This run uses the ASAP7 PDK with modified .lib files. The gates' delay, capacitance and power values were changed, so the results differ from those of the original ASAP7. The other PDK files (.lef, .gds, wire RC) are unchanged.

<file path="src/rtl/npc_predict_unit_if.sv">
// Fetch next-PC bus between the core pipeline (master) and npc_predict_unit (slave).
interface npc_predict_unit_if #(
    parameter int unsigned XLEN = 32
);
    logic            stall_f;
    logic            jal;
    logic [XLEN-1:0] jal_target;
    logic            jalr;
    logic [XLEN-1:0] jalr_target;
    logic            ex_br;
    logic [XLEN-1:0] ex_pc;
    logic            ex_taken;
    logic [XLEN-1:0] ex_target;
    logic            ex_pred_taken;
    logic [XLEN-1:0] pc_f;
    logic            pred_taken_f;
    logic            mispredict;

    modport master (
        output stall_f, jal, jal_target, jalr, jalr_target,
               ex_br, ex_pc, ex_taken, ex_target, ex_pred_taken,
        input  pc_f, pred_taken_f, mispredict
    );

    modport slave (
        input  stall_f, jal, jal_target, jalr, jalr_target,
               ex_br, ex_pc, ex_taken, ex_target, ex_pred_taken,
        output pc_f, pred_taken_f, mispredict
    );
endinterface

</file>
<file path="src/rtl/npc_predict_unit.sv">
// Fetch-stage next-PC unit: registered IF PC, optional direct-mapped BTB
// with 2-bit saturating counters, and branch misprediction flush request.
// Optional feature macro: NPC_BTB_EN (defined = BTB and prediction built;
// undefined = static not-taken, pred_taken_f tied low).
module npc_predict_unit #(
    parameter int unsigned     XLEN        = 32,
    parameter int unsigned     BTB_ENTRIES = 16,
    parameter logic [XLEN-1:0] RESET_PC    = '0
) (
    input  logic                clk,
    input  logic                rst,
    npc_predict_unit_if.slave   npc
);

    if (BTB_ENTRIES < 2 || (BTB_ENTRIES & (BTB_ENTRIES - 1)) != 0) begin : g_bad_cfg
        $error("npc_predict_unit: BTB_ENTRIES must be a power of two >= 2");
    end

    logic [XLEN-1:0] pc_q, pc_d;
    logic            misp;
    logic            pred;

    assign misp = npc.ex_br & (npc.ex_taken != npc.ex_pred_taken);

    assign npc.pc_f         = pc_q;
    assign npc.pred_taken_f = pred;
    assign npc.mispredict   = misp;

`ifdef NPC_BTB_EN
    localparam int unsigned IDX_W = $clog2(BTB_ENTRIES);
    localparam int unsigned TAG_W = XLEN - IDX_W - 2;

    logic [BTB_ENTRIES-1:0] valid_q, valid_d;
    logic [TAG_W-1:0]       tag_q [BTB_ENTRIES];
    logic [TAG_W-1:0]       tag_d [BTB_ENTRIES];
    logic [XLEN-1:0]        tgt_q [BTB_ENTRIES];
    logic [XLEN-1:0]        tgt_d [BTB_ENTRIES];
    logic [1:0]             ctr_q [BTB_ENTRIES];
    logic [1:0]             ctr_d [BTB_ENTRIES];

    logic [IDX_W-1:0] lk_idx, up_idx;
    logic [TAG_W-1:0] lk_tag, up_tag;
    logic             lk_hit, up_hit;
    logic [XLEN-1:0]  lk_tgt;

    // Lookup on the current fetch PC; sees pre-update contents.
    always_comb begin
        lk_idx = pc_q[IDX_W+1:2];
        lk_tag = pc_q[XLEN-1:IDX_W+2];
        lk_hit = valid_q[lk_idx] && (tag_q[lk_idx] == lk_tag);
        lk_tgt = tgt_q[lk_idx];
        pred   = lk_hit & ctr_q[lk_idx][1];
    end

    // Train on the resolved EX branch: counter update on hit, allocate on taken miss.
    always_comb begin
        valid_d = valid_q;
        tag_d   = tag_q;
        tgt_d   = tgt_q;
        ctr_d   = ctr_q;
        up_idx  = npc.ex_pc[IDX_W+1:2];
        up_tag  = npc.ex_pc[XLEN-1:IDX_W+2];
        up_hit  = valid_q[up_idx] && (tag_q[up_idx] == up_tag);
        if (npc.ex_br) begin
            if (up_hit) begin
                if (npc.ex_taken) begin
                    if (ctr_q[up_idx] != 2'd3) ctr_d[up_idx] = 2'(ctr_q[up_idx] + 2'd1);
                    tgt_d[up_idx] = npc.ex_target;
                end else begin
                    if (ctr_q[up_idx] != 2'd0) ctr_d[up_idx] = 2'(ctr_q[up_idx] - 2'd1);
                end
            end else if (npc.ex_taken) begin
                valid_d[up_idx] = 1'b1;
                tag_d[up_idx]   = up_tag;
                tgt_d[up_idx]   = npc.ex_target;
                ctr_d[up_idx]   = 2'b10;
            end
        end
    end

    // BTB storage; only valid bits are reset, reset also blocks a concurrent update.
    always_ff @(posedge clk) begin
        if (rst) begin
            valid_q <= '0;
        end else begin
            valid_q <= valid_d;
            tag_q   <= tag_d;
            tgt_q   <= tgt_d;
            ctr_q   <= ctr_d;
        end
    end
`else
    assign pred = 1'b0;
`endif

    // Next-PC selection; redirects beat stall, stall beats prediction and PC+4.
    always_comb begin
        pc_d = pc_q + XLEN'(4);
        if (misp && npc.ex_taken) begin
            pc_d = npc.ex_target;
        end else if (misp) begin
            pc_d = npc.ex_pc + XLEN'(4);
        end else if (npc.jalr) begin
            pc_d = npc.jalr_target;
        end else if (npc.jal) begin
            pc_d = npc.jal_target;
        end else if (npc.stall_f) begin
            pc_d = pc_q;
`ifdef NPC_BTB_EN
        end else if (pred) begin
            pc_d = lk_tgt;
`endif
        end
    end

    // Fetch PC register.
    always_ff @(posedge clk) begin
        if (rst) pc_q <= RESET_PC;
        else     pc_q <= pc_d;
    end

endmodule

</file>
<file path="src/flat_wrapper.sv">
// flat-port wrapper written by rule: the top's interface ports become plain ports
module npc_predict_unit_flat 
#(
    parameter int unsigned     XLEN        = 32,
    parameter int unsigned     BTB_ENTRIES = 16,
    parameter logic [XLEN-1:0] RESET_PC    = '0
)
  (clk, rst, npc_stall_f, npc_jal, npc_jal_target, npc_jalr, npc_jalr_target, npc_ex_br, npc_ex_pc, npc_ex_taken, npc_ex_target, npc_ex_pred_taken, npc_pc_f, npc_pred_taken_f, npc_mispredict);
  npc_predict_unit_if #(.XLEN(XLEN)) npc_i ();
  input  logic clk;
  input  logic rst;
  input wire logic [$bits(npc_i.stall_f)-1:0] npc_stall_f;
  input wire logic [$bits(npc_i.jal)-1:0] npc_jal;
  input wire logic [$bits(npc_i.jal_target)-1:0] npc_jal_target;
  input wire logic [$bits(npc_i.jalr)-1:0] npc_jalr;
  input wire logic [$bits(npc_i.jalr_target)-1:0] npc_jalr_target;
  input wire logic [$bits(npc_i.ex_br)-1:0] npc_ex_br;
  input wire logic [$bits(npc_i.ex_pc)-1:0] npc_ex_pc;
  input wire logic [$bits(npc_i.ex_taken)-1:0] npc_ex_taken;
  input wire logic [$bits(npc_i.ex_target)-1:0] npc_ex_target;
  input wire logic [$bits(npc_i.ex_pred_taken)-1:0] npc_ex_pred_taken;
  output wire logic [$bits(npc_i.pc_f)-1:0] npc_pc_f;
  output wire logic [$bits(npc_i.pred_taken_f)-1:0] npc_pred_taken_f;
  output wire logic [$bits(npc_i.mispredict)-1:0] npc_mispredict;
  assign npc_i.stall_f = npc_stall_f;
  assign npc_i.jal = npc_jal;
  assign npc_i.jal_target = npc_jal_target;
  assign npc_i.jalr = npc_jalr;
  assign npc_i.jalr_target = npc_jalr_target;
  assign npc_i.ex_br = npc_ex_br;
  assign npc_i.ex_pc = npc_ex_pc;
  assign npc_i.ex_taken = npc_ex_taken;
  assign npc_i.ex_target = npc_ex_target;
  assign npc_i.ex_pred_taken = npc_ex_pred_taken;
  assign npc_pc_f = npc_i.pc_f;
  assign npc_pred_taken_f = npc_i.pred_taken_f;
  assign npc_mispredict = npc_i.mispredict;
  npc_predict_unit #(.XLEN(XLEN), .BTB_ENTRIES(BTB_ENTRIES), .RESET_PC(RESET_PC)) u_core (.clk(clk), .rst(rst), .npc(npc_i));
endmodule
</file>
<file path="config.mk">
export PLATFORM = asap7
export DESIGN_NAME = npc_predict_unit_flat
export DESIGN_NICKNAME = d
export VERILOG_FILES = /design/src/rtl/npc_predict_unit_if.sv /design/src/rtl/npc_predict_unit.sv /design/src/flat_wrapper.sv
export SDC_FILE = /design/constraint.sdc
export NUM_CORES = 1
export LEC_CHECK = 0
export ABC_AREA = 1
export BC_NLDM_LIB_FILES = /design/modified/asap7sc7p5t_AO_RVT_FF_nldm_211120.lib /design/modified/asap7sc7p5t_INVBUF_RVT_FF_nldm_220122.lib /design/modified/asap7sc7p5t_OA_RVT_FF_nldm_211120.lib /design/modified/asap7sc7p5t_SIMPLE_RVT_FF_nldm_211120.lib /design/modified/asap7sc7p5t_SEQ_RVT_FF_nldm_220123.lib
export CAP_MARGIN = 20
export CORE_MARGIN = 2.5
export CORE_UTILIZATION = 44
export CORNER = BC
export CTS_BUF_LIST = BUFx16f_ASAP7_75t_R
export CTS_CLUSTER_DIAMETER = 30
export DETAILED_ROUTE_END_ITERATION = 12
export DONT_BUFFER_PORTS = 1
export PLACE_DENSITY = 0.58
export SYNTH_ARGS = -nofsm -noshare
export SYNTH_HDL_FRONTEND = slang
export SYNTH_SLANG_ARGS = --single-unit
export TNS_END_PERCENT = 100
</file>
<file path="constraint.sdc">
# times in ps, capacitances in fF
create_clock -name clk -period 452 [get_ports clk]
set_input_delay 45.2 -clock clk [delete_from_list [all_inputs] [get_ports clk]]
set_output_delay 45.2 -clock clk [all_outputs]
set_load 10 [all_outputs]
</file>
<file path="asap7_excerpts/config.mk">
# Excerpt of asap7/config.mk
# The design's config.mk overrides what is set with ?=.
export DONT_USE_CELLS          = *x1p*_ASAP7* *xp*_ASAP7*
export DONT_USE_CELLS          += SDF* ICG*
export IO_PLACER_H             ?= M4
export IO_PLACER_V             ?= M5
export MIN_ROUTING_LAYER       ?= M2
export MIN_CLK_ROUTING_LAYER   ?= M4
export MAX_ROUTING_LAYER       ?= M7
</file>
<file path="asap7_excerpts/tech.lef">
# Excerpt of asap7/lef/asap7_tech_1x_201209.lef
LAYER M2
  TYPE ROUTING ;
  DIRECTION HORIZONTAL ;
  WIDTH 0.018 ;
  PITCH 0.045 0.036 ;
END M2
LAYER M3
  TYPE ROUTING ;
  DIRECTION VERTICAL ;
  PITCH 0.036 ;
  WIDTH 0.018 ;
END M3
LAYER M4
  TYPE ROUTING ;
  DIRECTION HORIZONTAL ;
  PITCH 0.048 ;
  WIDTH 0.024 ;
END M4
LAYER M5
  TYPE ROUTING ;
  DIRECTION VERTICAL ;
  PITCH 0.048 ;
  WIDTH 0.024 ;
END M5
LAYER M6
  TYPE ROUTING ;
  DIRECTION HORIZONTAL ;
  PITCH 0.064 ;
  WIDTH 0.032 ;
END M6
LAYER M7
  TYPE ROUTING ;
  DIRECTION VERTICAL ;
  PITCH 0.064 ;
  WIDTH 0.032 ;
  TYPE ROUTING ;
  DIRECTION VERTICAL ;
END M7
# Excerpt of asap7/lef/asap7sc7p5t_28_R_1x_220121a.lef
SITE asap7sc7p5t
  CLASS CORE ;
  SIZE 0.054 BY 0.270 ;
END asap7sc7p5t
</file>
<file path="asap7_excerpts/setRC.tcl">
# Excerpt of asap7/setRC.tcl
# kohm/um and fF/um, for estimates until the routed wires are extracted.
set_layer_rc -layer M2 -resistance 4.62311E-02 -capacitance 1.84542E-01
set_layer_rc -layer M3 -resistance 3.63251E-02 -capacitance 1.53955E-01
set_layer_rc -layer M4 -resistance 2.03083E-02 -capacitance 1.89434E-01
set_layer_rc -layer M5 -resistance 1.93005E-02 -capacitance 1.71593E-01
set_layer_rc -layer M6 -resistance 1.18619E-02 -capacitance 1.76146E-01
set_layer_rc -layer M7 -resistance 1.25311E-02 -capacitance 1.47030E-01
set_wire_rc -signal -resistance 3.23151E-02 -capacitance 1.73323E-01
set_wire_rc -clock -resistance 5.13971E-02 -capacitance 1.44549E-01
</file>
<file path="asap7_excerpts/modified/cells.lib">
/* Modified .lib (not the original ASAP7 values) */
/* An excerpt, not the whole library; the values are the modified ones that the flow read. It holds,
   for a selection of cell families, the type with the most instances after synthesis (run 1). Some
   cells of the worst setup path after layout (run 1) are included. Delay tables are given for some
   arcs of that path, cut to the rows and columns near its slews and loads. The other tables are
   samples, cut to their first index points. All files have the units and conditions of the first.
   Everything else is left out. */
/* /design/modified/asap7sc7p5t_AO_RVT_FF_nldm_211120.lib (modified) */
library (asap7sc7p5t_AO_RVT_FF_nldm_211120) {
  delay_model : table_lookup;
  capacitive_load_unit (1,ff);
  leakage_power_unit : "1pW";
  time_unit : "1ps";
  voltage_unit : "1V";
  input_threshold_pct_fall : 50;
  input_threshold_pct_rise : 50;
  nom_voltage : 0.77;
  output_threshold_pct_fall : 50;
  output_threshold_pct_rise : 50;
  slew_lower_threshold_pct_fall : 10;
  slew_lower_threshold_pct_rise : 10;
  slew_upper_threshold_pct_fall : 90;
  slew_upper_threshold_pct_rise : 90;
  lu_table_template (delay_template_7x7_x1) {
    variable_1 : input_net_transition;
    variable_2 : total_output_net_capacitance;
  }
  power_lut_template (power_template_7x7_x1) {
    variable_1 : input_transition_time;
    variable_2 : total_output_net_capacitance;
  }
  cell (AO21x1_ASAP7_75t_R) {
    area : 0.08748;
    leakage_power () {
      value : 114.821;
    }
    pin (Y) {
      direction : output;
      function : "(A1 * A2) + (B)";
      max_capacitance : 46.08;
      timing () {
        related_pin : "A1";
        timing_sense : positive_unate;
        timing_type : combinational;
        cell_rise (delay_template_7x7_x1) {
          index_1 ("10, 20");
          index_2 ("0.72, 1.44");
          values ( \
            "14.2362, 16.6919", \
            "15.803, 18.3036" \
          );
        }
      }
      internal_power () {
        related_pin : "B";
        when : "(!A1 * !A2)";
        rise_power (power_template_7x7_x1) {
          index_1 ("5, 10, 20");
          index_2 ("0.72, 1.44");
          values ( \
            "0.103387, 0.108251", \
            "0.0984231, 0.102425", \
            "0.0955164, 0.0991443" \
          );
        }
      }
    }
    pin (A1) {
      direction : input;
      capacitance : 0.669609;
    }
    pin (A2) {
      direction : input;
      capacitance : 0.684907;
    }
    pin (B) {
      direction : input;
      capacitance : 0.68522;
    }
  }
}
/* /design/modified/asap7sc7p5t_INVBUF_RVT_FF_nldm_220122.lib (modified) */
library (asap7sc7p5t_INVBUF_RVT_FF_nldm_211120) {
  lu_table_template (delay_template_7x7_x1) {
    variable_1 : input_net_transition;
    variable_2 : total_output_net_capacitance;
  }
  cell (BUFx2_ASAP7_75t_R) {
    area : 0.0729;
    leakage_power () {
      value : 148.733;
    }
    pin (Y) {
      direction : output;
      function : "A";
      max_capacitance : 92.16;
      timing () {
        related_pin : "A";
        timing_sense : positive_unate;
        timing_type : combinational;
        cell_rise (delay_template_7x7_x1) {
          index_1 ("5, 10");
          index_2 ("1.44, 2.88, 5.76");
          values ( \
            "15.6563, 18.4779, 23.4812", \
            "17.5375, 20.3519, 25.3583" \
          );
        }
      }
    }
    pin (A) {
      direction : input;
      capacitance : 0.559731;
    }
  }
  cell (INVx1_ASAP7_75t_R) {
    area : 0.04374;
    leakage_power () {
      value : 41.4226;
    }
    pin (Y) {
      direction : output;
      function : "!A";
      max_capacitance : 46.08;
    }
    pin (A) {
      direction : input;
      capacitance : 0.663205;
    }
  }
  cell (INVx4_ASAP7_75t_R) {
    area : 0.08748;
    pin (Y) {
      direction : output;
      function : "!A";
      max_capacitance : 184.32;
      timing () {
        related_pin : "A";
        timing_sense : negative_unate;
        timing_type : combinational;
        cell_fall (delay_template_7x7_x1) {
          index_1 ("20, 40, 80, 160");
          index_2 ("2.88, 5.76, 11.52");
          values ( \
            "10.0534, 14.0216, 20.1347", \
            "12.5792, 17.9399, 26.098", \
            "15.5632, 22.6374, 33.4341", \
            "18.6499, 28.149, 42.5104" \
          );
        }
      }
    }
    pin (A) {
      direction : input;
      capacitance : 2.5155;
    }
  }
}
/* /design/modified/asap7sc7p5t_OA_RVT_FF_nldm_211120.lib (modified) */
library (asap7sc7p5t_OA_RVT_FF_nldm_211120) {
  lu_table_template (delay_template_7x7_x1) {
    variable_1 : input_net_transition;
    variable_2 : total_output_net_capacitance;
  }
  cell (OA21x2_ASAP7_75t_R) {
    area : 0.10206;
    leakage_power () {
      value : 210.74;
    }
    pin (Y) {
      direction : output;
      function : "(A1 * B) + (A2 * B)";
      max_capacitance : 92.16;
      timing () {
        related_pin : "A1";
        timing_sense : positive_unate;
        timing_type : combinational;
        cell_rise (delay_template_7x7_x1) {
          index_1 ("5, 10");
          index_2 ("1.44, 2.88, 5.76");
          values ( \
            "28.8776, 33.5499, 41.5533", \
            "31.5759, 36.2494, 44.2465" \
          );
        }
      }
    }
    pin (A1) {
      direction : input;
      capacitance : 0.723478;
    }
    pin (A2) {
      direction : input;
      capacitance : 0.758733;
    }
    pin (B) {
      direction : input;
      capacitance : 0.744496;
    }
  }
}
/* /design/modified/asap7sc7p5t_SIMPLE_RVT_FF_nldm_211120.lib (modified) */
library (asap7sc7p5t_SIMPLE_RVT_FF_nldm_250407) {
  lu_table_template (delay_template_7x7) {
    variable_1 : input_net_transition;
    variable_2 : total_output_net_capacitance;
  }
  power_lut_template (power_template_7x7) {
    variable_1 : input_transition_time;
    variable_2 : total_output_net_capacitance;
  }
  cell (AND2x2_ASAP7_75t_R) {
    area : 0.08748;
    pin (Y) {
      direction : output;
      function : "(A * B)";
      max_capacitance : 92.16;
      timing () {
        related_pin : "A";
        timing_sense : positive_unate;
        timing_type : combinational;
        cell_rise (delay_template_7x7) {
          index_1 ("10, 20, 40");
          index_2 ("1.44, 2.88, 5.76");
          values ( \
            "19.2351, 22.3197, 27.6387", \
            "21.3831, 24.484, 29.8188", \
            "24.4723, 27.6345, 33.064" \
          );
        }
      }
    }
    pin (A) {
      direction : input;
      capacitance : 0.803048;
    }
    pin (B) {
      direction : input;
      capacitance : 0.819356;
    }
  }
  cell (AND3x1_ASAP7_75t_R) {
    area : 0.08748;
    cell_leakage_power : 116.713;
    leakage_power () {
      value : 116.713;
    }
    pin (Y) {
      direction : output;
      function : "(A * B * C)";
      max_capacitance : 46.08;
    }
    pin (A) {
      direction : input;
      capacitance : 0.927717;
    }
    pin (B) {
      direction : input;
      capacitance : 0.869675;
    }
    pin (C) {
      direction : input;
      capacitance : 0.916492;
    }
  }
  cell (NAND2x1_ASAP7_75t_R) {
    area : 0.08748;
    cell_leakage_power : 89.818;
    leakage_power () {
      value : 89.818;
    }
    pin (Y) {
      direction : output;
      function : "(!A) + (!B)";
      max_capacitance : 46.08;
    }
    pin (A) {
      direction : input;
      capacitance : 1.11135;
    }
    pin (B) {
      direction : input;
      capacitance : 1.11297;
    }
  }
  cell (NAND2x2_ASAP7_75t_R) {
    area : 0.1458;
    pin (Y) {
      direction : output;
      function : "(!A) + (!B)";
      max_capacitance : 92.16;
      timing () {
        related_pin : "B";
        timing_sense : negative_unate;
        timing_type : combinational;
        cell_rise (delay_template_7x7) {
          index_1 ("20, 40, 80, 160");
          index_2 ("2.88, 5.76");
          values ( \
            "21.5216, 28.9139", \
            "28.391, 38.0942", \
            "38.5092, 51.2495", \
            "53.4983, 70.4041" \
          );
        }
      }
    }
    pin (A) {
      direction : input;
      capacitance : 2.16206;
    }
    pin (B) {
      direction : input;
      capacitance : 2.28841;
    }
  }
  cell (NOR2x1_ASAP7_75t_R) {
    area : 0.08748;
    cell_leakage_power : 49.084;
    leakage_power () {
      value : 49.084;
    }
    pin (Y) {
      direction : output;
      function : "(!A * !B)";
      max_capacitance : 46.08;
      internal_power () {
        related_pin : "B";
        rise_power (power_template_7x7) {
          index_1 ("5, 10, 20");
          index_2 ("0.72, 1.44");
          values ( \
            "0.611916, 0.626057", \
            "0.596193, 0.607921", \
            "0.593415, 0.599365" \
          );
        }
      }
    }
    pin (A) {
      direction : input;
      capacitance : 1.1657;
    }
    pin (B) {
      direction : input;
      capacitance : 1.18148;
    }
  }
  cell (NOR2x2_ASAP7_75t_R) {
    area : 0.1458;
    pin (Y) {
      direction : output;
      function : "(!A * !B)";
      max_capacitance : 92.16;
      timing () {
        related_pin : "A";
        timing_sense : negative_unate;
        timing_type : combinational;
        cell_fall (delay_template_7x7) {
          index_1 ("40, 80, 160");
          index_2 ("11.52, 23.04");
          values ( \
            "37.1883, 54.2087", \
            "48.5598, 69.4374", \
            "63.8028, 91.1918" \
          );
        }
      }
    }
    pin (A) {
      direction : input;
      capacitance : 2.25589;
    }
    pin (B) {
      direction : input;
      capacitance : 2.38244;
    }
  }
  cell (OR2x2_ASAP7_75t_R) {
    area : 0.08748;
    cell_leakage_power : 181.558;
    leakage_power () {
      value : 181.558;
    }
    pin (Y) {
      direction : output;
      function : "(A) + (B)";
      max_capacitance : 92.16;
      timing () {
        related_pin : "B";
        timing_sense : positive_unate;
        timing_type : combinational;
        cell_rise (delay_template_7x7) {
          index_1 ("20, 40, 80");
          index_2 ("1.44, 2.88");
          values ( \
            "23.5215, 26.6141", \
            "28.6218, 31.7979", \
            "35.3367, 38.6631" \
          );
        }
      }
    }
    pin (A) {
      direction : input;
      capacitance : 0.786543;
    }
    pin (B) {
      direction : input;
      capacitance : 0.783698;
    }
  }
  cell (TIELOx1_ASAP7_75t_R) {
    area : 0.04374;
    cell_leakage_power : 2.32546;
    leakage_power () {
      value : 2.32546;
    }
    pin (L) {
      direction : output;
      function : "0";
    }
  }
  cell (XOR2x2_ASAP7_75t_R) {
    area : 0.16038;
    cell_leakage_power : 216.076;
    leakage_power () {
      value : 216.076;
    }
    pin (Y) {
      direction : output;
      function : "(A * !B) + (!A * B)";
      max_capacitance : 92.16;
      timing () {
        related_pin : "A";
        timing_sense : non_unate;
        timing_type : combinational;
        cell_rise (delay_template_7x7) {
          index_1 ("5, 10");
          index_2 ("1.44, 2.88, 5.76");
          values ( \
            "35.4411, 39.4075, 46.1596", \
            "37.6923, 41.6651, 48.4159" \
          );
        }
      }
    }
    pin (A) {
      direction : input;
      capacitance : 1.33441;
    }
    pin (B) {
      direction : input;
      capacitance : 1.44953;
    }
  }
}
/* /design/modified/asap7sc7p5t_SEQ_RVT_FF_nldm_220123.lib (modified) */
library (asap7sc7p5t_SEQ_RVT_FF_nldm_220123) {
  lu_table_template (delay_template_7x7) {
    variable_1 : input_net_transition;
    variable_2 : total_output_net_capacitance;
  }
  power_lut_template (passive_power_template_7x1) {
    variable_1 : input_transition_time;
  }
  cell (DFFHQNx1_ASAP7_75t_R) {
    area : 0.2916;
    leakage_power () {
      value : 153.712;
    }
    pin (QN) {
      direction : output;
      function : "IQN";
      max_capacitance : 46.08;
      timing () {
        related_pin : "CLK";
        timing_sense : non_unate;
        timing_type : rising_edge;
        cell_rise (delay_template_7x7) {
          index_1 ("10, 20");
          index_2 ("2.88, 5.76");
          values ( \
            "48.4794, 58.5302", \
            "51.3378, 61.3677" \
          );
        }
      }
    }
    pin (CLK) {
      direction : input;
      capacitance : 0.657733;
      internal_power () {
        when : "(!D * !QN)";
        fall_power (passive_power_template_7x1) {
          index_1 ("5, 10, 20");
          values ( \
            "0.729938, 0.724046, 0.718802" \
          );
        }
      }
    }
    pin (D) {
      direction : input;
      capacitance : 0.782901;
    }
    ff (IQN,IQNN) {
      clocked_on : "CLK";
      next_state : "!D";
    }
  }
}
</file>
The following results are with the modified .lib, not the original.
* Word level (Yosys, flattened, before mapping)
Cells that the tools add are included.
Storage, ports and cells: bits in read-only memories 0, input bits 136, bits in latches 0, RAM bits 0, memories kept 0, output and inout bits 34, bits in registers 32, word-level logic and storage cells 12
Operators by class: reduce and logical (&&, ||, !) cells 1, $lt $le $gt $ge 0, shift-type cells 0, $add $sub $neg 2, bitwise logic cells 1, div/mod/pow operators 0, equal/unequal tests 2, muxes and demuxes 5, multiply operators 0
Operator list (count):
- 32-bit 2-to-1 mux | 5
- 32-bit by 3-bit adder with 32-bit output, second input constant | 2
- 5-bit by 1-bit inequality test with 1-bit output, second input constant | 1
- 1-bit bitwise AND | 1
- 1-bit logical AND | 1
- 1-bit inequality test | 1

* Longest topological paths before layout
Gate-level depths: netlist (run 1).
word-level depth 6, gate-level depth with buffers 12, depth with buffers taken out 12

* Worst setup path after synthesis (run 1)
OpenSTA, ideal clock, no wires.
path kind reg-to-reg, from register u_core.pc_q[3] (netlist: u_core.npc.pc_f[3]), to register u_core.pc_q[20] (netlist: u_core.npc.pc_f[20]), clock period less this slack 314.0 ps, data required time 436.0 ps, setup time 16.0 ps, path buffers 0, path slack 138.0 ps, cell stages (with the launch flop) 12, arrival 298.0 ps, path through DFFHQNx1 > NOR2x2 > NAND2x2 > NOR2x2 > NAND2x2 > INVx4 > NAND2x2 > OR2x2 > AO21x1 > AND2x2 > AOI21x1 > NOR2x2
On the way: longest elaborated chain between the ends 6
Ends and longest elaborated chain:
- start, declared | RTL line npc_predict_unit.sv:19 | logic [XLEN-1:0] pc_q, pc_d;
- start signal, assigned | RTL line npc_predict_unit.sv:119 | else pc_q <= pc_d;
- 32-bit by 3-bit adder with 32-bit output | RTL line npc_predict_unit.sv:98 | pc_d = pc_q + XLEN'(4);
- 32-bit 2-to-1 mux | RTL line npc_predict_unit.sv:107 | end else if (npc.stall_f) begin
- 32-bit 2-to-1 mux | RTL line npc_predict_unit.sv:105 | end else if (npc.jal) begin
- 32-bit 2-to-1 mux | RTL line npc_predict_unit.sv:103 | end else if (npc.jalr) begin
- 32-bit 2-to-1 mux | RTL line npc_predict_unit.sv:101 | end else if (misp) begin
- 32-bit 2-to-1 mux | RTL line npc_predict_unit.sv:99 | if (misp && npc.ex_taken) begin
No other way between the ends. The select of a mux whose other input is x is not followed. A chain may end at the register's enable or synchronous reset.

* Final worst setup path (run 1)
Ends and elaborated chain as after synthesis.

* Use of the excerpt's cells after synthesis (run 1)
Instances and area:
- AO21x1 | count 78, area of all instances 6.823 um^2
- INVx1 | count 73, area of all instances 3.193 um^2
- NOR2x1 | count 70, area of all instances 6.124 um^2
- AND3x1 | count 52, area of all instances 4.549 um^2
- NAND2x1 | count 39, area of all instances 3.412 um^2
- AND2x2 | count 34, area of all instances 2.974 um^2
- DFFHQNx1 | count 32, area of all instances 9.331 um^2
- BUFx2 | count 25, area of all instances 1.822 um^2
- OA21x2 | count 21, area of all instances 2.143 um^2
- XOR2x2 | count 10, area of all instances 1.604 um^2
- NAND2x2 | count 3, area of all instances 0.437 um^2
- NOR2x2 | count 3, area of all instances 0.437 um^2
- INVx4 | count 2, area of all instances 0.175 um^2
- OR2x2 | count 2, area of all instances 0.175 um^2
- TIELOx1 | count 1, area of all instances 0.044 um^2
- other types (21) | count 158, area of all instances 20.879 um^2
- total | count 603, area of all instances 64.123 um^2

* Slew, load and delay along the final worst setup path (run 1)
Extracted parasitics: loads include the wires, and delays are computed at the effective capacitance, not at the whole load.
Launch: path kind reg-to-reg, launch clock arrival 39.2 ps
Arc by arc:
- DFFHQNx1 | pins CLK -> QN, transitions rise -> rise, input wire delay 0.0 ps, slew at the input 10.1 ps, output load 4.32 fF, cell delay 53.4 ps
- NOR2x2 | pins B -> Y, transitions rise -> fall, input wire delay 0.4 ps, slew at the input 38.7 ps, output load 8.62 fF, cell delay 29.5 ps
- NAND2x2 | pins A -> Y, transitions fall -> rise, input wire delay 0.7 ps, slew at the input 39.2 ps, output load 5.36 fF, cell delay 39.3 ps
- NOR2x2 | pins A -> Y, transitions rise -> fall, input wire delay 0.8 ps, slew at the input 46.2 ps, output load 11.61 fF, cell delay 38.1 ps
- NAND2x2 | pins B -> Y, transitions fall -> rise, input wire delay 2.5 ps, slew at the input 51.9 ps, output load 3.41 fF, cell delay 33.3 ps
- INVx4 | pins A -> Y, transitions rise -> fall, input wire delay 0.2 ps, slew at the input 41.0 ps, output load 5.32 fF, cell delay 16.9 ps
- NAND2x2 | pins B -> Y, transitions fall -> rise, input wire delay 0.6 ps, slew at the input 22.8 ps, output load 3.05 fF, cell delay 22.8 ps
- OR2x2 | pins B -> Y, transitions rise -> rise, input wire delay 0.3 ps, slew at the input 33.6 ps, output load 2.14 fF, cell delay 28.5 ps
- AO21x1 | pins A1 -> Y, transitions rise -> rise, input wire delay 0.1 ps, slew at the input 14.6 ps, output load 0.97 fF, cell delay 15.8 ps
- AND2x2 | pins A -> Y, transitions rise -> rise, input wire delay 0.1 ps, slew at the input 10.2 ps, output load 1.51 fF, cell delay 19.4 ps
- AOI21x1 | pins A2 -> Y, transitions rise -> fall, input wire delay 0.3 ps, slew at the input 14.8 ps, output load 2.51 fF, cell delay 12.4 ps
- NOR2x2 | pins B -> Y, transitions fall -> rise, input wire delay 0.3 ps, slew at the input 27.0 ps, output load 0.89 fF, cell delay 11.1 ps
End of the path: arrival 365.8 ps, data required time 480.0 ps, path slack 114.2 ps

The following results are with the modified .lib, not the original.
==> metrics.txt, run 1 <==
syn avg cell area between 0.1 and 0.15 um^2; routed vias around 5.5k; CP Data Required Time a little under 500 ps; Antenna Nets Post-Route 0; VDD IR max roughly 2.6 mV; Worst path max stage delay 53 ps; count leader, synth AO21x1; Die Y approximately 17 um; Max FO, Critical Path 10; Pwr Density 7310 nW/um^2; total power approximately 0.48 mW; # placed instances 660; fillers around 800; Yosys top cell area share roughly 15%; Top FF cell, synth DFFHQNx1; Post-Route WL ~2200 um; Clock Path Buffers 2; Via density about 8.2; Buffers on Ports 0; Resize count post-CTS 0; RSZ-0062 raised after global routing no; headroom to the max-slew limit between 50 and 60%; final std cells w/o fill 668; Sink Count 32; Top Ports between 150 and 200; Synth area leader DFFHQNx1; Fin. Hold Viols 0; Syn Nets between 700 and 800; Tightest Hold Check Type in2reg; first-pass GRT wire length between 3000 and 4000 um; leakage power about 52 nW; Slowest cell on crit path DFFHQNx1; Area Overhead vs Synth 2.64%; Worst Setup End Kind register; largest net degree at the start of global routing 40; row cnt 43; share of cells above drive strength 1 16.8%; Final WS setup about 110 ps; core area 139 um^2; status complete, no violations; Worst Max-Slew Pin Slew 147 ps; Crit Path Category reg2reg; total CTS buffers 5; First DRT Iteration DRCs between 100 and 150; Ys Warns 1; ant diodes 0; number of H-tree levels 2; async set-reset flop share out of synthesis 0%; CTS tree built; Post-Syn Area between 60 and 70 um^2; WL per Instance approximately 3.3 um; DR DRC count 0; synth unique cells 36; width of the die roughly 17 um; Period minus WS final ~340 ps; critical path arrival 366 ps; GRT overflow 0; CTS clk-pin slew, worst paths around 10 ps; setup violators final 0; f_max 2.96 GHz; Total GRT Usage under 10%; number of hold buffers added after CTS 0; Util after Layout 47.3%; cells along the critical path NOR2x2, NAND2x2, NOR2x2, NAND2x2, INVx4, NAND2x2, OR2x2, AO21x1, AND2x2, AOI21x1, NOR2x2; maxcap violations 0; DP Worst Slack ~120 ps; Pre-antenna DRT Iters 4; final period utilization between 70% and 80%; Starting Density between 40% and 50%; vias in the first global route 5,005; Setup TNS 0 ps; top cells by count, synth 78 x AO21x1, 73 x INVx1, 70 x NOR2x1; WHS Path Cells 1; CTS Root Cell BUFx16f; sequential element share of the synthesized area between 10 and 15%; post-CTS setup buffer count 0; die area between 200 and 300 um^2; Yosys reg bits 32; Skew-Pair Late Insertion Delay between 30 and 40 ps; R2R depth 11; Placer Congestion 0.591; Area contributors post-synth DFFHQNx1 15%, AO21x1 11%, NOR2x1 9.5%, AOI21x1 9.3%, AND3x1 7.1%; Critical Path Start Type register; fin nets between 700 and 800; hpwl dp about 1900 um; max FFs per register 32; Clock Skew ~2.1 ps; Max Slew Vio Count 0; Post-Syn Instances roughly 600
per-stage QoR:
step / area, um^2 / hold WS (ps)
6_report: 65.8 / 7.12
5_1_grt: 65.8 / 7.51
3_5_place_dp: 64.1 / 46.4
2_1_floorplan: 64.1 / 46.3
4_1_cts: 65.8 / 4.08
3_3_place_gp: 64.1 / 46.9
where the power goes:
part           switching (mW)  internal, mW
clock                  0.0557         0.108
combinational           0.118        0.0623
sequential             0.0155         0.121
total                   0.190         0.291
final timing paths:
path                       from                   to  slack, ps
min                         rst   u_core.npc.pc_f[7]          7
min reg2reg  u_core.npc.pc_f[1]   u_core.npc.pc_f[1]         49
max          u_core.npc.pc_f[3]  u_core.npc.pc_f[20]        114
max reg2reg  u_core.npc.pc_f[3]  u_core.npc.pc_f[20]        114
layer usage:
| metal | wire length, um | global-route usage (%) | up-vias |
|---|---|---|---|
| M7 | 0 | 0 | - |
| M6 | 0 | 0 | 0 |
| M5 | 244 | 5.75 | 0 |
| M4 | 361 | 6.20 | 122 |
| M3 | 896 | 15.0 | 466 |
| M2 | 711 | 16.6 | 2855 |
| M1 | - | - | 2036 |
final cells by class:
class / count / area (um^2) / area share (%)
inverter: 76 / 3.43 / 5.21
multi-input combinational: 457 / 48.1 / 73.0
tap: 86 / 2.51 / 3.81
clock buffer: 5 / 1.60 / 2.44
clock inverter: 3 / 0.146 / 0.222
timing repair buffer: 8 / 0.700 / 1.06
tie: 1 / 0.0437 / 0.0665
sequential: 32 / 9.33 / 14.2
kinds of logic (layout without fill, tap and decap cells):
family | count (synthesis) | count (layout) | share of synthesized area (%)
AND/OR/NAND/NOR | 230 | 230 | 33.3
buffers and inverters | 113 | 92 | 10.4
flip-flops | 32 | 32 | 14.6
XOR/XNOR | 13 | 13 | 3.25
AO/OA/AOI/OAI | 214 | 214 | 38.4
other | 1 | 1 | 0.0682
placed cells by master (no fill, tap or decap), drive strengths merged, types with 10 or more instances in the layout:
| master | n |
|---|---|
| XOR2 | 10 |
| INV | 79 |
| AND3 | 52 |
| AOI22 | 10 |
| NAND2 | 42 |
| AND2 | 34 |
| AND4 | 16 |
| AO21 | 78 |
| AOI21 | 51 |
| AO221 | 19 |
| OA21 | 21 |
| DFFHQN | 32 |
| NOR2 | 73 |
| BUF | 13 |
| OAI21 | 12 |
worst max-delay path: cells and delay by family, from the launching register on:
kind / cells / cell delay [ps]
and+or+nand+nor: 8 / 222
DFF: 1 / 53
buffers and inverters: 1 / 17
AOI/OAI and AO/OA: 2 / 28
Note: power is estimated with default switching activity, not from simulation.
==> inputs of run 2 (changes only) <==
PLACE_DENSITY = 0.6   (was 0.58)
clock period = 272 ps   (was 452 ps; I/O delays follow)
The following results are with the modified .lib, not the original.
==> metrics.txt, run 2 (synthesis results as in run 1) <==
status finished, violations left; failing checks setup timing; Period minus WS final between 200 and 300 ps; Area Overhead vs Synth 16.8%; P_sw 0.332 mW; Sw Ratio 38.7%; final std cells w/o fill about 760; Placer Congestion between 0.6 and 0.7; first-pass GRT wire length between 3000 and 4000 um; Buffers on Ports 0; Crit Path Category reg2reg; headroom to the max-slew limit between 60% and 70%; f_max roughly 3.6 GHz; Antenna Nets Post-Route 0; max FFs per register 32; Critical Path Start Type register; ant diodes 0; most frequent cells in the layout 78 x AO21x1, 77 x BUFx3, 68 x INVx1, 68 x NOR2x1, 51 x AOI21x1; Max FO, Critical Path 3; WL per Instance 3.04 um; Pre-antenna DRT Iters 4; leakage power 68.4 nW; GRT overflow 0; Max Slew Vio Count 0; First DRT Iteration DRCs around 120; Worst Setup End Kind register; Total GRT Usage under 10%; die area about 290 um^2; Clk pwr share between 30% and 40%; cell internal pwr 0.525 mW; vias in the first global route roughly 5.5k; Via density between 7 and 8; # placed instances roughly 730; hpwl dp 1890 um; Tightest Hold Check Type in2reg; core area roughly 140 um^2; Skew-Pair Late Insertion Delay between 40 and 50 ps; share of cells above drive strength 1 between 30% and 40%; CTS clk-pin slew, worst paths 11 ps; fillers between 800 and 900; Pwr Density 11,400 nW/um^2; largest net degree at the start of global routing 40; Sink Count 32; setup violators final 3; RSZ-0062 raised after global routing yes; Clock Skew between 3 and 4 ps; Setup TNS -3.58 ps; Fin. Hold Viols 0; Util after Layout between 50% and 60%; Logic pwr share 42.5%; Clock Path Buffers 2; critical path arrival a little over 300 ps; width of the die roughly 17 um; CP Data Required Time approximately 300 ps; Top Ports 170; number of H-tree levels 2; final period utilization 101%; Flop pwr share 25.9%; Starting Density between 40% and 50%; DR DRC count 0; total power between 0.8 and 0.9 mW; most common cell after layout, fill and taps aside AO21x1; CTS Root Cell BUFx16f; Post-Route WL about 2300 um; Worst Max-Slew Pin Slew 102 ps; fin nets 808; routed vias 5,992; Die Y 17.1 um; total CTS buffers 5; row cnt 43; Final WS setup -3.12 ps; VDD IR max approximately 4.8 mV; CTS tree built; maxcap violations 0
[run 2: path summary, 6_finish.rpt]
path	slack, ps	from	end	depth (start not counted)
setup / recovery	-3	u_core.npc.pc_f[8]	u_core.npc.pc_f[20]	11
hold / removal	3	npc_ex_target[2]	u_core.npc.pc_f[2]	3
setup reg to reg	-3	u_core.npc.pc_f[8]	u_core.npc.pc_f[20]	11
hold reg to reg	49	u_core.npc.pc_f[1]	u_core.npc.pc_f[1]	1
[run 2: area by class of cell]
| cell class | count | area (um^2) | area share [%] |
|---|---|---|---|
| timing repair buffer | 99 | 9.07 | 12.1 |
| clock buffer | 5 | 1.60 | 2.14 |
| inverter | 76 | 3.50 | 4.67 |
| tie | 1 | 0.0437 | 0.0584 |
| tap | 86 | 2.51 | 3.35 |
| multi-input combinational | 457 | 48.7 | 65.0 |
| clock inverter | 2 | 0.117 | 0.156 |
| sequential | 32 | 9.39 | 12.5 |
[run 2: worst max-delay path, cell delays in order (launching register included)]
cell      delay [ps]
DFFHQNx1          44
NOR2x1            18
NAND2x1           32
NOR2x2            23
NAND2x2           26
INVx4             14
NAND2x2           21
OR2x2             28
AO21x1            16
AND2x2            19
AOI21x1           12
NOR2x2            11
[run 2: layer usage]
metal  GRT usage (%)  vias to the layer above  wire length, um
M1                 -                     2217                -
M2              17.6                     3108              717
M3              16.1                      526              931
M4              6.26                      137              422
M5              5.27                        4              231
M6                 0                        0                0
M7                 0                        -                0
[run 2: what timing repair did]
| action | CTS | global route |
|---|---|---|
| endpoints found under the hold margin | 17 | 0 |
| hold buffers | 12 | 0 |
| setup buffers | 0 | 8 |
| resized for setup | 2 | 20 |
| pin swaps | 2 | 16 |
| endpoints found under the setup margin | 4 | 15 |
[run 2: power by group through the flow]
stage / Clock [mW] / Sequential (mW) / Combinational [mW]
after global placement: 0 / 0.225 / 0.348
after floorplan: 0 / 0.226 / 0.296
after global routing: 0.277 / 0.223 / 0.377
final: 0.271 / 0.223 / 0.364
after detailed placement: 0 / 0.226 / 0.349
after CTS: 0.271 / 0.221 / 0.359
[run 2: per-stage QoR]
stage | hold slack [ps] | setup WS [ps] | instance area, um^2
2_1_floorplan | 32.2 | -38.6 | 64.2
3_3_place_gp | 28.2 | -5.29 | 70.8
3_5_place_dp | 30.2 | -6.92 | 70.8
4_1_cts | 1.90 | -3.74 | 73.5
5_1_grt | 3.44 | -9.90 | 74.9
6_report | 2.71 | -3.12 | 74.9
